`config.mk`:
```
export PLATFORM = asap7
export DESIGN_NAME = jericalla_control
export DESIGN_NICKNAME = d
export VERILOG_FILES = /design/src/rtl/jericalla_control.sv
export SDC_FILE = /design/constraint.sdc
export NUM_CORES = 1
export LEC_CHECK = 0
export BUFFER_PORTS_ARGS = -buffer_cell BUFx2_ASAP7_75t_R
export CORE_MARGIN = 1
export CORE_UTILIZATION = 25
export CORNER = TC
export CTS_CLUSTER_SIZE = 10
export DETAILED_ROUTE_END_ITERATION = 7
export PLACE_DENSITY_LB_ADDON = 0.08
export SYNTH_ARGS = -nofsm -noshare
export SYNTH_HDL_FRONTEND = slang
export SYNTH_SLANG_ARGS = --single-unit
```
`constraint.sdc`:
```
# times in ps, capacitances in fF
create_clock -name clk -period 340 [get_ports clk]
set_clock_uncertainty 5 [all_clocks]
set_input_delay 68 -clock clk [delete_from_list [all_inputs] [get_ports clk]]
set_output_delay 68 -clock clk [all_outputs]
set_load 2 [all_outputs]
```
`src/rtl/jericalla_control.sv`:
```
// Sequencer for the jericalla datapath: fetches 32-bit instructions, decodes
// register/ALU fields and issues one registered strobe per executed instruction.
//
// Handshake: instr is sampled only in FETCH on a cycle where instr_valid=1;
// there is no ready output, FETCH simply waits with pc held until valid arrives.
module jericalla_control (
    input  logic        clk,
    input  logic        rst_n,
    input  logic        start,
    input  logic [31:0] instr,
    input  logic        instr_valid,
    output logic [4:0]  pc,
    output logic [4:0]  rs1,
    output logic [4:0]  rs2,
    output logic [4:0]  rd,
    output logic [2:0]  alu_sel,
    output logic        we,
    output logic        mem_we,
    output logic        buf_we,
    output logic        demux_en,
    output logic        busy,
    output logic        done,
    output logic        illegal,
    output logic [2:0]  state_dbg
);

    typedef enum logic [2:0] {
        S_IDLE   = 3'd0,
        S_FETCH  = 3'd1,
        S_DECODE = 3'd2,
        S_EXEC   = 3'd3,
        S_DONE   = 3'd4
    } state_t;

    state_t      state;
    logic [31:0] ir;

    always_ff @(posedge clk) begin
        if (!rst_n) begin
            state    <= S_IDLE;
            ir       <= 32'd0;
            pc       <= 5'd0;
            rs1      <= 5'd0;
            rs2      <= 5'd0;
            rd       <= 5'd0;
            alu_sel  <= 3'd0;
            we       <= 1'b0;
            mem_we   <= 1'b0;
            buf_we   <= 1'b0;
            demux_en <= 1'b0;
            done     <= 1'b0;
            illegal  <= 1'b0;
        end else begin
            // Pulses default low so each is high for exactly the one cycle it was set for
            we       <= 1'b0;
            mem_we   <= 1'b0;
            buf_we   <= 1'b0;
            demux_en <= 1'b0;
            done     <= 1'b0;
            illegal  <= 1'b0;
            case (state)
                S_IDLE: begin
                    if (start) begin
                        pc    <= 5'd0;
                        state <= S_FETCH;
                    end
                end
                S_FETCH: begin
                    if (instr_valid) begin
                        ir    <= instr;
                        state <= S_DECODE;
                    end
                end
                S_DECODE: begin
                    rd      <= ir[25:21];
                    rs1     <= ir[20:16];
                    rs2     <= ir[15:11];
                    alu_sel <= ir[28:26];
                    // Strobes are set here so they are high during the EXEC cycle itself
                    case (ir[31:29])
                        3'b000: state <= S_EXEC;
                        3'b001: begin we       <= 1'b1; state <= S_EXEC; end
                        3'b010: begin mem_we   <= 1'b1; state <= S_EXEC; end
                        3'b011: begin buf_we   <= 1'b1; state <= S_EXEC; end
                        3'b100: begin demux_en <= 1'b1; state <= S_EXEC; end
                        3'b111: begin done     <= 1'b1; state <= S_DONE; end
                        default: begin illegal <= 1'b1; state <= S_IDLE; end
                    endcase
                end
                S_EXEC: begin
                    pc    <= pc + 5'd1;
                    state <= S_FETCH;
                end
                S_DONE: begin
                    state <= S_IDLE;
                end
                default: state <= S_IDLE;
            endcase
        end
    end

    assign busy      = (state != S_IDLE);
    assign state_dbg = state;

endmodule
```
==> run_results.csv, run 1 <==
group,metric,value,unit
run_status,status,"complete, no violations",
placement,pre_cts_ws,83.8,ps
pwr,p_switching,91.5,uW
logic_synthesis,synth_flop_cell,"DFFHQNx1",
final_layout,n_antenna_cell,0,
pwr,p_leak,34.1,nW
logic_synthesis,post-synth-top-count-cell,"DFFHQNx1",
worst_setup_path,worst-path-max-fanout,7,
pwr,ir_drop,2690,uV
final_layout,ff_latch_area,15.5,um^2
worst_hold_path,hold_depth,2,
final_layout,multi_input_area,12.3,um^2
timing,setup_ws,55.5,ps
floorplanning,dieArea,176,um^2
worst_setup_path,setup.worst_path.class,"flip-flop to output pin",
clock_tree,cts_hold_buf,0,
grt,grt-ovfl-total,0,
pwr,p_seq_share,56.4,%
logic_synthesis,syn_nets,268,
logic_synthesis,ys_ff_latch,53,
drt,drtAntennaViolNets,0,
grt,grt_max_degree,44,
placement,hpwl,395,um
worst_setup_path,crit_required,267,ps
clock_tree,ctsRootBufferMaster,"BUFx4",
pwr,finalPower,366,uW
drt,routed_wl,591,um
logic_synthesis,synthArstFlopShare,0,%
floorplanning,rows,41,
drt,viasPerCell,5.54,
clock_tree,clk_pin_slew_worst_paths,30,ps
worst_hold_path,min_to,"ir[20]$_SDFFE_PN0P_",
worst_setup_path,reg2reg_from,"state_dbg[1]$_SDFFE_PN0P_",
logic_synthesis,synthCells,232,
final_layout,drive_above_1_share,43.4,%
timing,finalHoldViolCount,0,
drt,wl_m4,51,um
pwr,p_clk_share,29.8,%
placement,gp_congestion,0.487,
grt,grt_pass1_wl,947,um
clock_tree,cts-resized-gates,0,
timing,rsz0062_at_grt,"no",
logic_synthesis,synth_area,31.8,um^2
floorplanning,fp.coreArea,124,um^2
worst_setup_path,cp-start-kind,"flip-flop",
worst_setup_path,ff2ff_path_depth,5,
pwr,p_int,274,uW
drt,wl_m2,271,um
logic_synthesis,syn_area_per_cell,0.137,um^2
floorplanning,io_pins,69,
clock_tree,cts_buffer_depth,2,
timing,fmax,3.51,GHz
timing,fin_tns_setup,0,ps
timing,setup_viol,0,
floorplanning,die_h,13.3,um
drt,dr_total_vias,2010,
placement,placed_area,36.5,um^2
clock_tree,clk_latency,59,ps
logic_synthesis,yosys-top-cells-area,"DFFHQNx1, OA211x2, NAND2x1",
logic_synthesis,synthTopCellsByCount,"DFFHQNx1, NAND2x1, OA211x2",
logic_synthesis,ys_seq_area_share,48.7,%
clock_tree,cts_buffers,5,
worst_setup_path,cp-end-kind,"output pin",
drt,top_layer_used,"M5",
drt,post_drt_wl_per_cell,1.63,um
grt,grt_pass1_vias,2000,
logic_synthesis,synth_top_cell_by_area,"DFFHQNx1",
floorplanning,start_util,25.5,%
worst_hold_path,holdCritPathClass,"input pin to flip-flop",
final_layout,area_growth_syn_to_layout,17.9,%
pwr,pwr-share-comb,13.8,%
final_layout,fin_area,37.4,um^2
drt,drc,0,
drt,wl_m3,242,um
timing,finalCriticalPeriod,285,ps
clock_tree,cts.sinks,53,
floorplanning,die_w,13.3,um
timing,tightest_slew,82.1,ps
clock_tree,postCtsSetupBuffers,0,
logic_synthesis,yosysWarningCount,1,
placement,portBuffers,57,
grt,grt_usage,4.18,%
worst_setup_path,r2r_slack,82,ps
drt,first_pass_iters,3,
logic_synthesis,synth.top_cell.area_share,48.7,%
pwr,switching_share,25.0,%
worst_hold_path,hold_start,"instr[20]",
logic_synthesis,synth_cell_types,26,
final_layout,fillers,615,
final_layout,nets,316,
pwr,powerDensity,9770,nW/um^2
drt,drt_iter0_markers,23,
worst_setup_path,reg2reg_to,"ir[28]$_SDFFE_PN0P_",
flow_run,maxCapViolations,0,
timing,slew_viol_final,0,
worst_setup_path,worst_ep_arrival_time,212,ps
clock_tree,htree_levels,2,
clock_tree,cts_tree,"built",
timing,slew_headroom,74.3,%
timing,fin_crit_sh,83.7,%
-- layer usage --
metal / vias up / track usage, %
M1: 858 / -
M2: 1030 / 9.67
M3: 92 / 7.01
M4: 30 / 2.32
M5: 0 / 1.82
M6: 0 / 0
M7: - / 0
-- state kept, by name, indices dropped and copies added, names as in the netlist --
register,flops
pc,5
state_dbg,3
ir,21
demux_en,1
alu_sel,3
illegal,1
buf_we,1
rs1,5
mem_we,1
rs2,5
we,1
rd,5
done,1
-- cells by family (layout without fill, tap and decap cells) --
| logic type | after synthesis | count (layout) | share of synthesized area [%] |
|---|---|---|---|
| AO/OA/AOI/OAI | 54 | 54 | 19.6 |
| XOR/XNOR | 1 | 1 | 0.505 |
| buffers and inverters | 57 | 106 | 12.5 |
| flip-flops | 53 | 53 | 48.7 |
| AND/OR/NAND/NOR | 67 | 67 | 18.8 |
-- stage by stage --
stage	hold WS [ps]	cells	utilization [%]
2_1_floorplan	63.3	232	-
3_3_place_gp	66.6	355	29.4
3_5_place_dp	67.0	355	29.4
4_1_cts	29.1	363	30.1
5_1_grt	26.7	363	30.1
6_report	30.5	363	30.1
-- how the worst max path moves through the flow --
stage / startpoint / slack (ps) / endpoint
after CTS: state_dbg[1]$_SDFFE_PN0P_ / 53 / busy
after global routing: state_dbg[1]$_SDFFE_PN0P_ / 46 / busy
after floorplan: state_dbg[1]$_SDFFE_PN0P_ / 111 / ir[31]$_SDFFE_PN0P_
final: state_dbg[1]$_SDFFE_PN0P_ / 55 / busy
after detailed placement: state_dbg[1]$_SDFFE_PN0P_ / 84 / ir[21]$_SDFFE_PN0P_
after global placement: state_dbg[1]$_SDFFE_PN0P_ / 80 / ir[20]$_SDFFE_PN0P_
-- layout by cell type (no fill, tap or decap), types with 2 or more instances in the layout --
cell type  count
AND2x2         5
AND3x1         9
AND4x1         2
AND5x1         2
AO21x1         6
AO32x1         2
BUFx2         57
BUFx4          5
BUFx4f         2
BUFx6f         2
DFFHQNx1      53
INVx1         35
NAND2x1       40
NOR2x1         3
OA211x2       40
OA21x2         2
OAI21x1        2
OR2x2          2
OR3x1          3
-- cell type report --
type	instances	share of cell area, %
Inverter	38	4.75
Clock buffer	8	2.53
Multi-Input combinational cell	122	32.9
Sequential cell	53	41.3
Tap cell	82	6.39
Timing Repair Buffer	60	12.1
-- power groups by stage --
| stage | combinational [mW] | sequential (mW) | clock (mW) |
|---|---|---|---|
| 2_1_floorplan | 0.0447 | 0.212 | 0 |
| 3_3_place_gp | 0.0513 | 0.215 | 0 |
| 3_5_place_dp | 0.0512 | 0.215 | 0 |
| 4_1_cts | 0.0515 | 0.207 | 0.113 |
| 5_1_grt | 0.0541 | 0.207 | 0.118 |
| 6_report | 0.0505 | 0.207 | 0.109 |
-- worst max-delay path, cell delays in order (launching register included) --
cell      delay [ps]
DFFHQNx1          89
AND3x1            33
INVx1              8
BUFx2             21
Power figures use the tool's default switching activity.
==> run 2, diff against run 1 <==
- ABC_AREA: default -> 1
- clock period: 340 -> 230 ps (I/O delays scaled with it)
==> run 2 against run 1 <==
Power rose by 83%. Cell count rose by 21%. The flow now finishes with violations (negative setup slack). Critical endpoint unchanged. Non-clock buffer count rose by 59. Via count rose by 17%. Utilization rose by 5.5 points.
==> run_results.csv, run 2 <==
group,metric,value,unit
worst_setup_path,worst_ep_arrival_time,187,ps
worst_setup_path,slowest_delay,69,ps
floorplanning,dieArea,187,um^2
pwr,finalPower,668,uW
final_layout,n_antenna_cell,0,
timing,fin_hold_ws,2.18,ps
final_layout,drive_above_1_share,39.2,%
logic_synthesis,post-synth-top-count-cell,"DFFHQNx1",
final_layout,multi_input_area,15.2,um^2
timing,setup_ws,-8.41,ps
drt,drc,0,
logic_synthesis,syn_area_per_cell,0.137,um^2
timing,rsz0062_at_grt,"yes",
final_layout,fin_area,46.9,um^2
clock_tree,ctsRootBufferMaster,"BUFx4",
worst_setup_path,cp-end-kind,"output pin",
logic_synthesis,synthTopCellsByCount,"DFFHQNx1, AOI21x1, INVx1",
clock_tree,cts_buffer_depth,2,
pwr,ir_drop,4020,uV
worst_setup_path,cp_slowest_cell,"DFFHQNx2",
drt,first_pass_iters,2,
final_layout,regMostFlops,"ir",
placement,portBuffers,57,
logic_synthesis,ys_ff_latch,53,
logic_synthesis,ys_seq_area_share,45.5,%
floorplanning,start_util,25.8,%
final_layout,nets,393,
timing,tightest_slew,61.0,ps
grt,grt_pass1_wl,1080,um
run_status,status,"complete, but fails checks",
timing,slew_headroom,80.9,%
logic_synthesis,synth_top_cell_by_area,"DFFHQNx1",
clock_tree,cts_buffers,5,
pwr,p_leak,45.7,nW
pwr,powerDensity,14200,nW/um^2
logic_synthesis,yosys-top-cells-area,"DFFHQNx1, AOI21x1, OAI21x1",
drt,dr_total_vias,2352,
clock_tree,htree_levels,2,
floorplanning,die_w,13.7,um
floorplanning,rows,42,
final_layout,largest_register_ffs,21,
grt,grt-ovfl-total,0,
placement,gp_congestion,0.501,
clock_tree,cts_tree,"built",
worst_setup_path,setup.worst_path.class,"flip-flop to output pin",
timing,slew_viol_final,0,
logic_synthesis,synthCells,248,
drt,routed_wl,699,um
worst_setup_path,worst-path-max-fanout,2,
worst_setup_path,crit_family,"flip-flops",
final_layout,final_common_cell,"BUFx2",
clock_tree,cts.sinks,53,
clock_tree,clk_latency,60,ps
placement,placed_area,40.8,um^2
logic_synthesis,synth_flop_cell,"DFFHQNx1",
logic_synthesis,synth_area,34.0,um^2
drt,post_drt_wl_per_cell,1.59,um
placement,hpwl,497,um
logic_synthesis,syn_nets,284,
worst_setup_path,critPathBufInv,2,
logic_synthesis,synth_cell_types,22,
clock_tree,clk_pin_slew_worst_paths,28,ps
floorplanning,io_pins,69,
timing,fmax,4.19,GHz
flow_run,maxCapViolations,0,
floorplanning,die_h,13.7,um
worst_setup_path,crit_chain,"BUFx6f -> NAND3x2 -> BUFx3",
drt,drtAntennaViolNets,0,
final_layout,final_cell_mix,"BUFx2, DFFHQNx1, AOI21x1, INVx1, OAI21x1",
final_layout,fin_util,35.7,%
timing,fin_tns_setup,-76.4,ps
timing,setup_viol,16,
logic_synthesis,synthArstFlopShare,0,%
final_layout,fillers,677,
floorplanning,fp.coreArea,132,um^2
final_layout,area_growth_syn_to_layout,38.1,%
drt,drt_iter0_markers,31,
drt,viasPerCell,5.33,
worst_setup_path,crit_required,179,ps
timing,finalCriticalPeriod,238,ps
grt,grt_pass1_vias,2320,
grt,grt_usage,4.68,%
run_status,violations,"negative setup slack",
grt,grt_max_degree,24,
final_layout,ff_latch_area,15.5,um^2
logic_synthesis,yosysWarningCount,1,
timing,finalHoldViolCount,0,
timing,fin_crit_sh,104,%
worst_hold_path,holdCritPathClass,"input pin to flip-flop",
logic_synthesis,synth.top_cell.area_share,45.5,%
worst_setup_path,cp-start-kind,"flip-flop",
run 2: logic make-up (layout without fill, tap and decap cells):
group	Yosys count	in the layout	share of synthesized area, %
flops	53	53	45.5
compound gates	94	94	30.4
buf+inv	59	168	10.8
simple gates	42	42	13.3
run 2: timing repair:
action / CTS / global route
cloned: 0 / 4
hold buffers: 18 / 2
setup endpoints to repair: 6 / 27
hold endpoints to repair: 18 / 2
gates resized for setup: 16 / 21
pin swaps: 1 / 7
setup buffers: 12 / 9
run 2: worst min-delay path: stages:
cell     delay, ps
BUFx2           16
OAI21x1         11
AOI21x1          8
run 2: layout make-up:
type	instances	share of cell area [%]
clock buffer	6	1.24
inverter	42	4.29
tap	84	5.22
multi-input combinational	136	32.4
clock inverter	1	0.217
timing repair buffer	119	23.7
sequential	53	33.0
run 2: metrics by stage:
stage,worst slack [ps],cells
global route,-17.1,441
finish,-8.41,441
floorplan,19.6,248
global placement,8.06,389
detailed placement,7.64,389
CTS,-12.5,426
run 2: power by group:
group / internal (mW) / switching (mW)
registers: 0.314 / 0.0207
logic: 0.0995 / 0.101
clock network: 0.0469 / 0.0862
total: 0.460 / 0.208
run 2: path summary, 6_finish.rpt:
| check | startpoint | end | slack [ps] | cells after the start |
|---|---|---|---|---|
| setup / recovery | state_dbg[0]$_SDFFE_PN0P_ | busy | -8 | 3 |
| hold / removal | instr[25] | ir[25]$_SDFFE_PN0P_ | 2 | 3 |
| setup reg to reg | state_dbg[1]$_SDFFE_PN0P_ | ir[12]$_SDFFE_PN0P_ | -7 | 8 |
| hold reg to reg | ir[12]$_SDFFE_PN0P_ | rs2[1]$_SDFFE_PN0P_ | 48 | 1 |
run 2: per-layer routing:
metal	global-route usage [%]	wire, um
M2	10.3	296
M5	2.05	37
M3	8.71	325
M6	0	0
M4	2.00	40
M7	0	0
==> run 3, diff against run 2 <==
- BUFFER_PORTS_ARGS: -buffer_cell BUFx2_ASAP7_75t_R -> default
- DONT_BUFFER_PORTS: default -> 1
==> run 3 against run 2 <==
The flow now finishes without violations. Highest routed layer unchanged. First-iteration DRC count decreased by 65%. Worst hold slack gained 6.8 ps. Clock power rose by 21%. Fmax rose by 5.0%. Non-clock buffer count shrank 49. Critical path depth shrank 1. Sequential share of layout area grew 3.8 points. Global-route usage rose by 0.13 points.
==> run_results.csv, run 3 (same netlist as run 2, synthesis figures left out) <==
group,metric,value,unit
final_layout,fin_area,42.1,um^2
run_status,status,"complete, no violations",
drt,dr_total_vias,2122,
worst_hold_path,holdCritPathClass,"input pin to flip-flop",
drt,wl_m3,308,um
timing,finalHoldViolCount,0,
grt,grt_max_degree,24,
timing,setup_viol,0,
floorplanning,start_util,25.8,%
final_layout,fin_cells,393,
pwr,ir_drop,3690,uV
worst_hold_path,hold_start,"instr_valid",
grt,grt_pass1_vias,2175,
worst_setup_path,worst_ep_arrival_time,176,ps
final_layout,largest_register_ffs,21,
drt,post_drt_wl_per_cell,1.71,um
pwr,powerDensity,15600,nW/um^2
timing,fin_tns_setup,0,ps
drt,routed_wl,672,um
grt,grt_usage,4.81,%
timing,fin_crit_sh,98.7,%
clock_tree,clk_latency,61,ps
final_layout,nets,344,
timing,rsz0062_at_grt,"yes",
clock_tree,htree_levels,2,
pwr,p_leak,35.9,nW
final_layout,final_cell_mix,"DFFHQNx1, AOI21x1, BUFx2, INVx1, OAI21x1",
worst_setup_path,crit_required,179,ps
floorplanning,io_pins,69,
timing,finalCriticalPeriod,227,ps
timing,tightest_slew,163,ps
drt,drc,0,
placement,gp_congestion,0.509,
worst_setup_path,crit_path_start,"state_dbg[0]$_SDFFE_PN0P_",
worst_setup_path,cp-end-kind,"output pin",
worst_setup_path,reg2reg_from,"state_dbg[0]$_SDFFE_PN0P_",
final_layout,drive_above_1_share,29.4,%
worst_setup_path,cp-start-kind,"flip-flop",
drt,wl_m2,275,um
clock_tree,ctsRootBufferMaster,"BUFx4",
grt,grt_pass1_wl,1070,um
worst_setup_path,setup.worst_path.class,"flip-flop to output pin",
drt,drt_iter0_markers,11,
placement,hpwl,476,um
timing,slew_viol_final,0,
clock_tree,cts_buffers,5,
clock_tree,cts_tree,"built",
drt,first_pass_iters,4,
placement,dp.cells,330,
placement,placed_area,36.4,um^2
final_layout,n_antenna_cell,0,
placement,portBuffers,0,
final_layout,final_common_cell,"DFFHQNx1",
worst_setup_path,worst-path-max-fanout,3,
drt,viasPerCell,5.40,
drt,wl_m4,54,um
timing,slew_headroom,49.1,%
flow_run,maxCapViolations,0,
floorplanning,die_w,13.7,um
final_layout,area_growth_syn_to_layout,23.8,%
grt,grt-ovfl-total,0,
floorplanning,rows,42,
clock_tree,clk_pin_slew_worst_paths,29,ps
floorplanning,dieArea,187,um^2
clock_tree,cts.sinks,53,
timing,fmax,4.41,GHz
clock_tree,cts_buffer_depth,2,
floorplanning,die_h,13.7,um
floorplanning,fp.coreArea,132,um^2
drt,drtAntennaViolNets,0,
final_layout,regMostFlops,"ir",
==> run 3: layer usage <==
| layer | track usage, % | part of all wire [%] | vias up |
|---|---|---|---|
| M3 | 9.03 | 46 | 75 |
| M2 | 9.97 | 41 | 1103 |
| M5 | 2.00 | 4.9 | 0 |
| M6 | 0 | 0 | 0 |
| M1 | - | - | 910 |
| M4 | 2.68 | 8.0 | 34 |
| M7 | 0 | 0 | - |
==> run 3: timing repair <==
item,CTS,global route
pin swaps,1,0
setup buffers,3,7
endpoints found under the setup margin,3,29
endpoints found under the hold margin,28,0
resized for setup,5,4
hold buffers,45,0
==> run 3: path summary, 6_finish.rpt <==
| path | endpoint | slack (ps) | depth (start not counted) |
|---|---|---|---|
| max | busy | 3 | 2 |
| min | state_dbg[0]$_SDFFE_PN0P_ | 9 | 4 |
| max reg2reg | ir[18]$_SDFFE_PN0P_ | 3 | 6 |
| min reg2reg | alu_sel[1]$_SDFFE_PN0P_ | 47 | 1 |
==> run 3: critical path, cell delays in order, from the launching register on <==
cell and delay (ps):
DFFHQNx2 74, BUFx6f 26, NAND3x2 16
==> run 3: report_power, final <==
group	leakage, nW	switching [mW]	total, mW	internal [mW]
sequential	11.8	0.0213	0.335	0.314
clock	1.17	0.0921	0.161	0.0686
combinational	23.0	0.0896	0.159	0.0697
==> run 3: area by class of cell <==
class / instances / area [um^2]
multi-input combinational: 136 / 15.1
tap: 84 / 2.45
sequential: 53 / 15.5
timing repair buffer: 70 / 6.17
clock inverter: 1 / 0.102
inverter: 42 / 1.95
clock buffer: 7 / 0.831
fill: 633 / 89.6
==> run 3: metrics by stage <==
stage	hold slack [ps]	power [mW]	util (%)	setup slack [ps]
6_report	8.97	0.655	32.0	3.03
5_1_grt	6.40	0.682	32.0	-6.41
4_1_cts	7.07	0.652	31.2	-2.91
3_5_place_dp	44.4	0.473	27.6	7.82
3_3_place_gp	44.2	0.473	27.6	7.55
2_1_floorplan	47.3	0.459	-	19.6
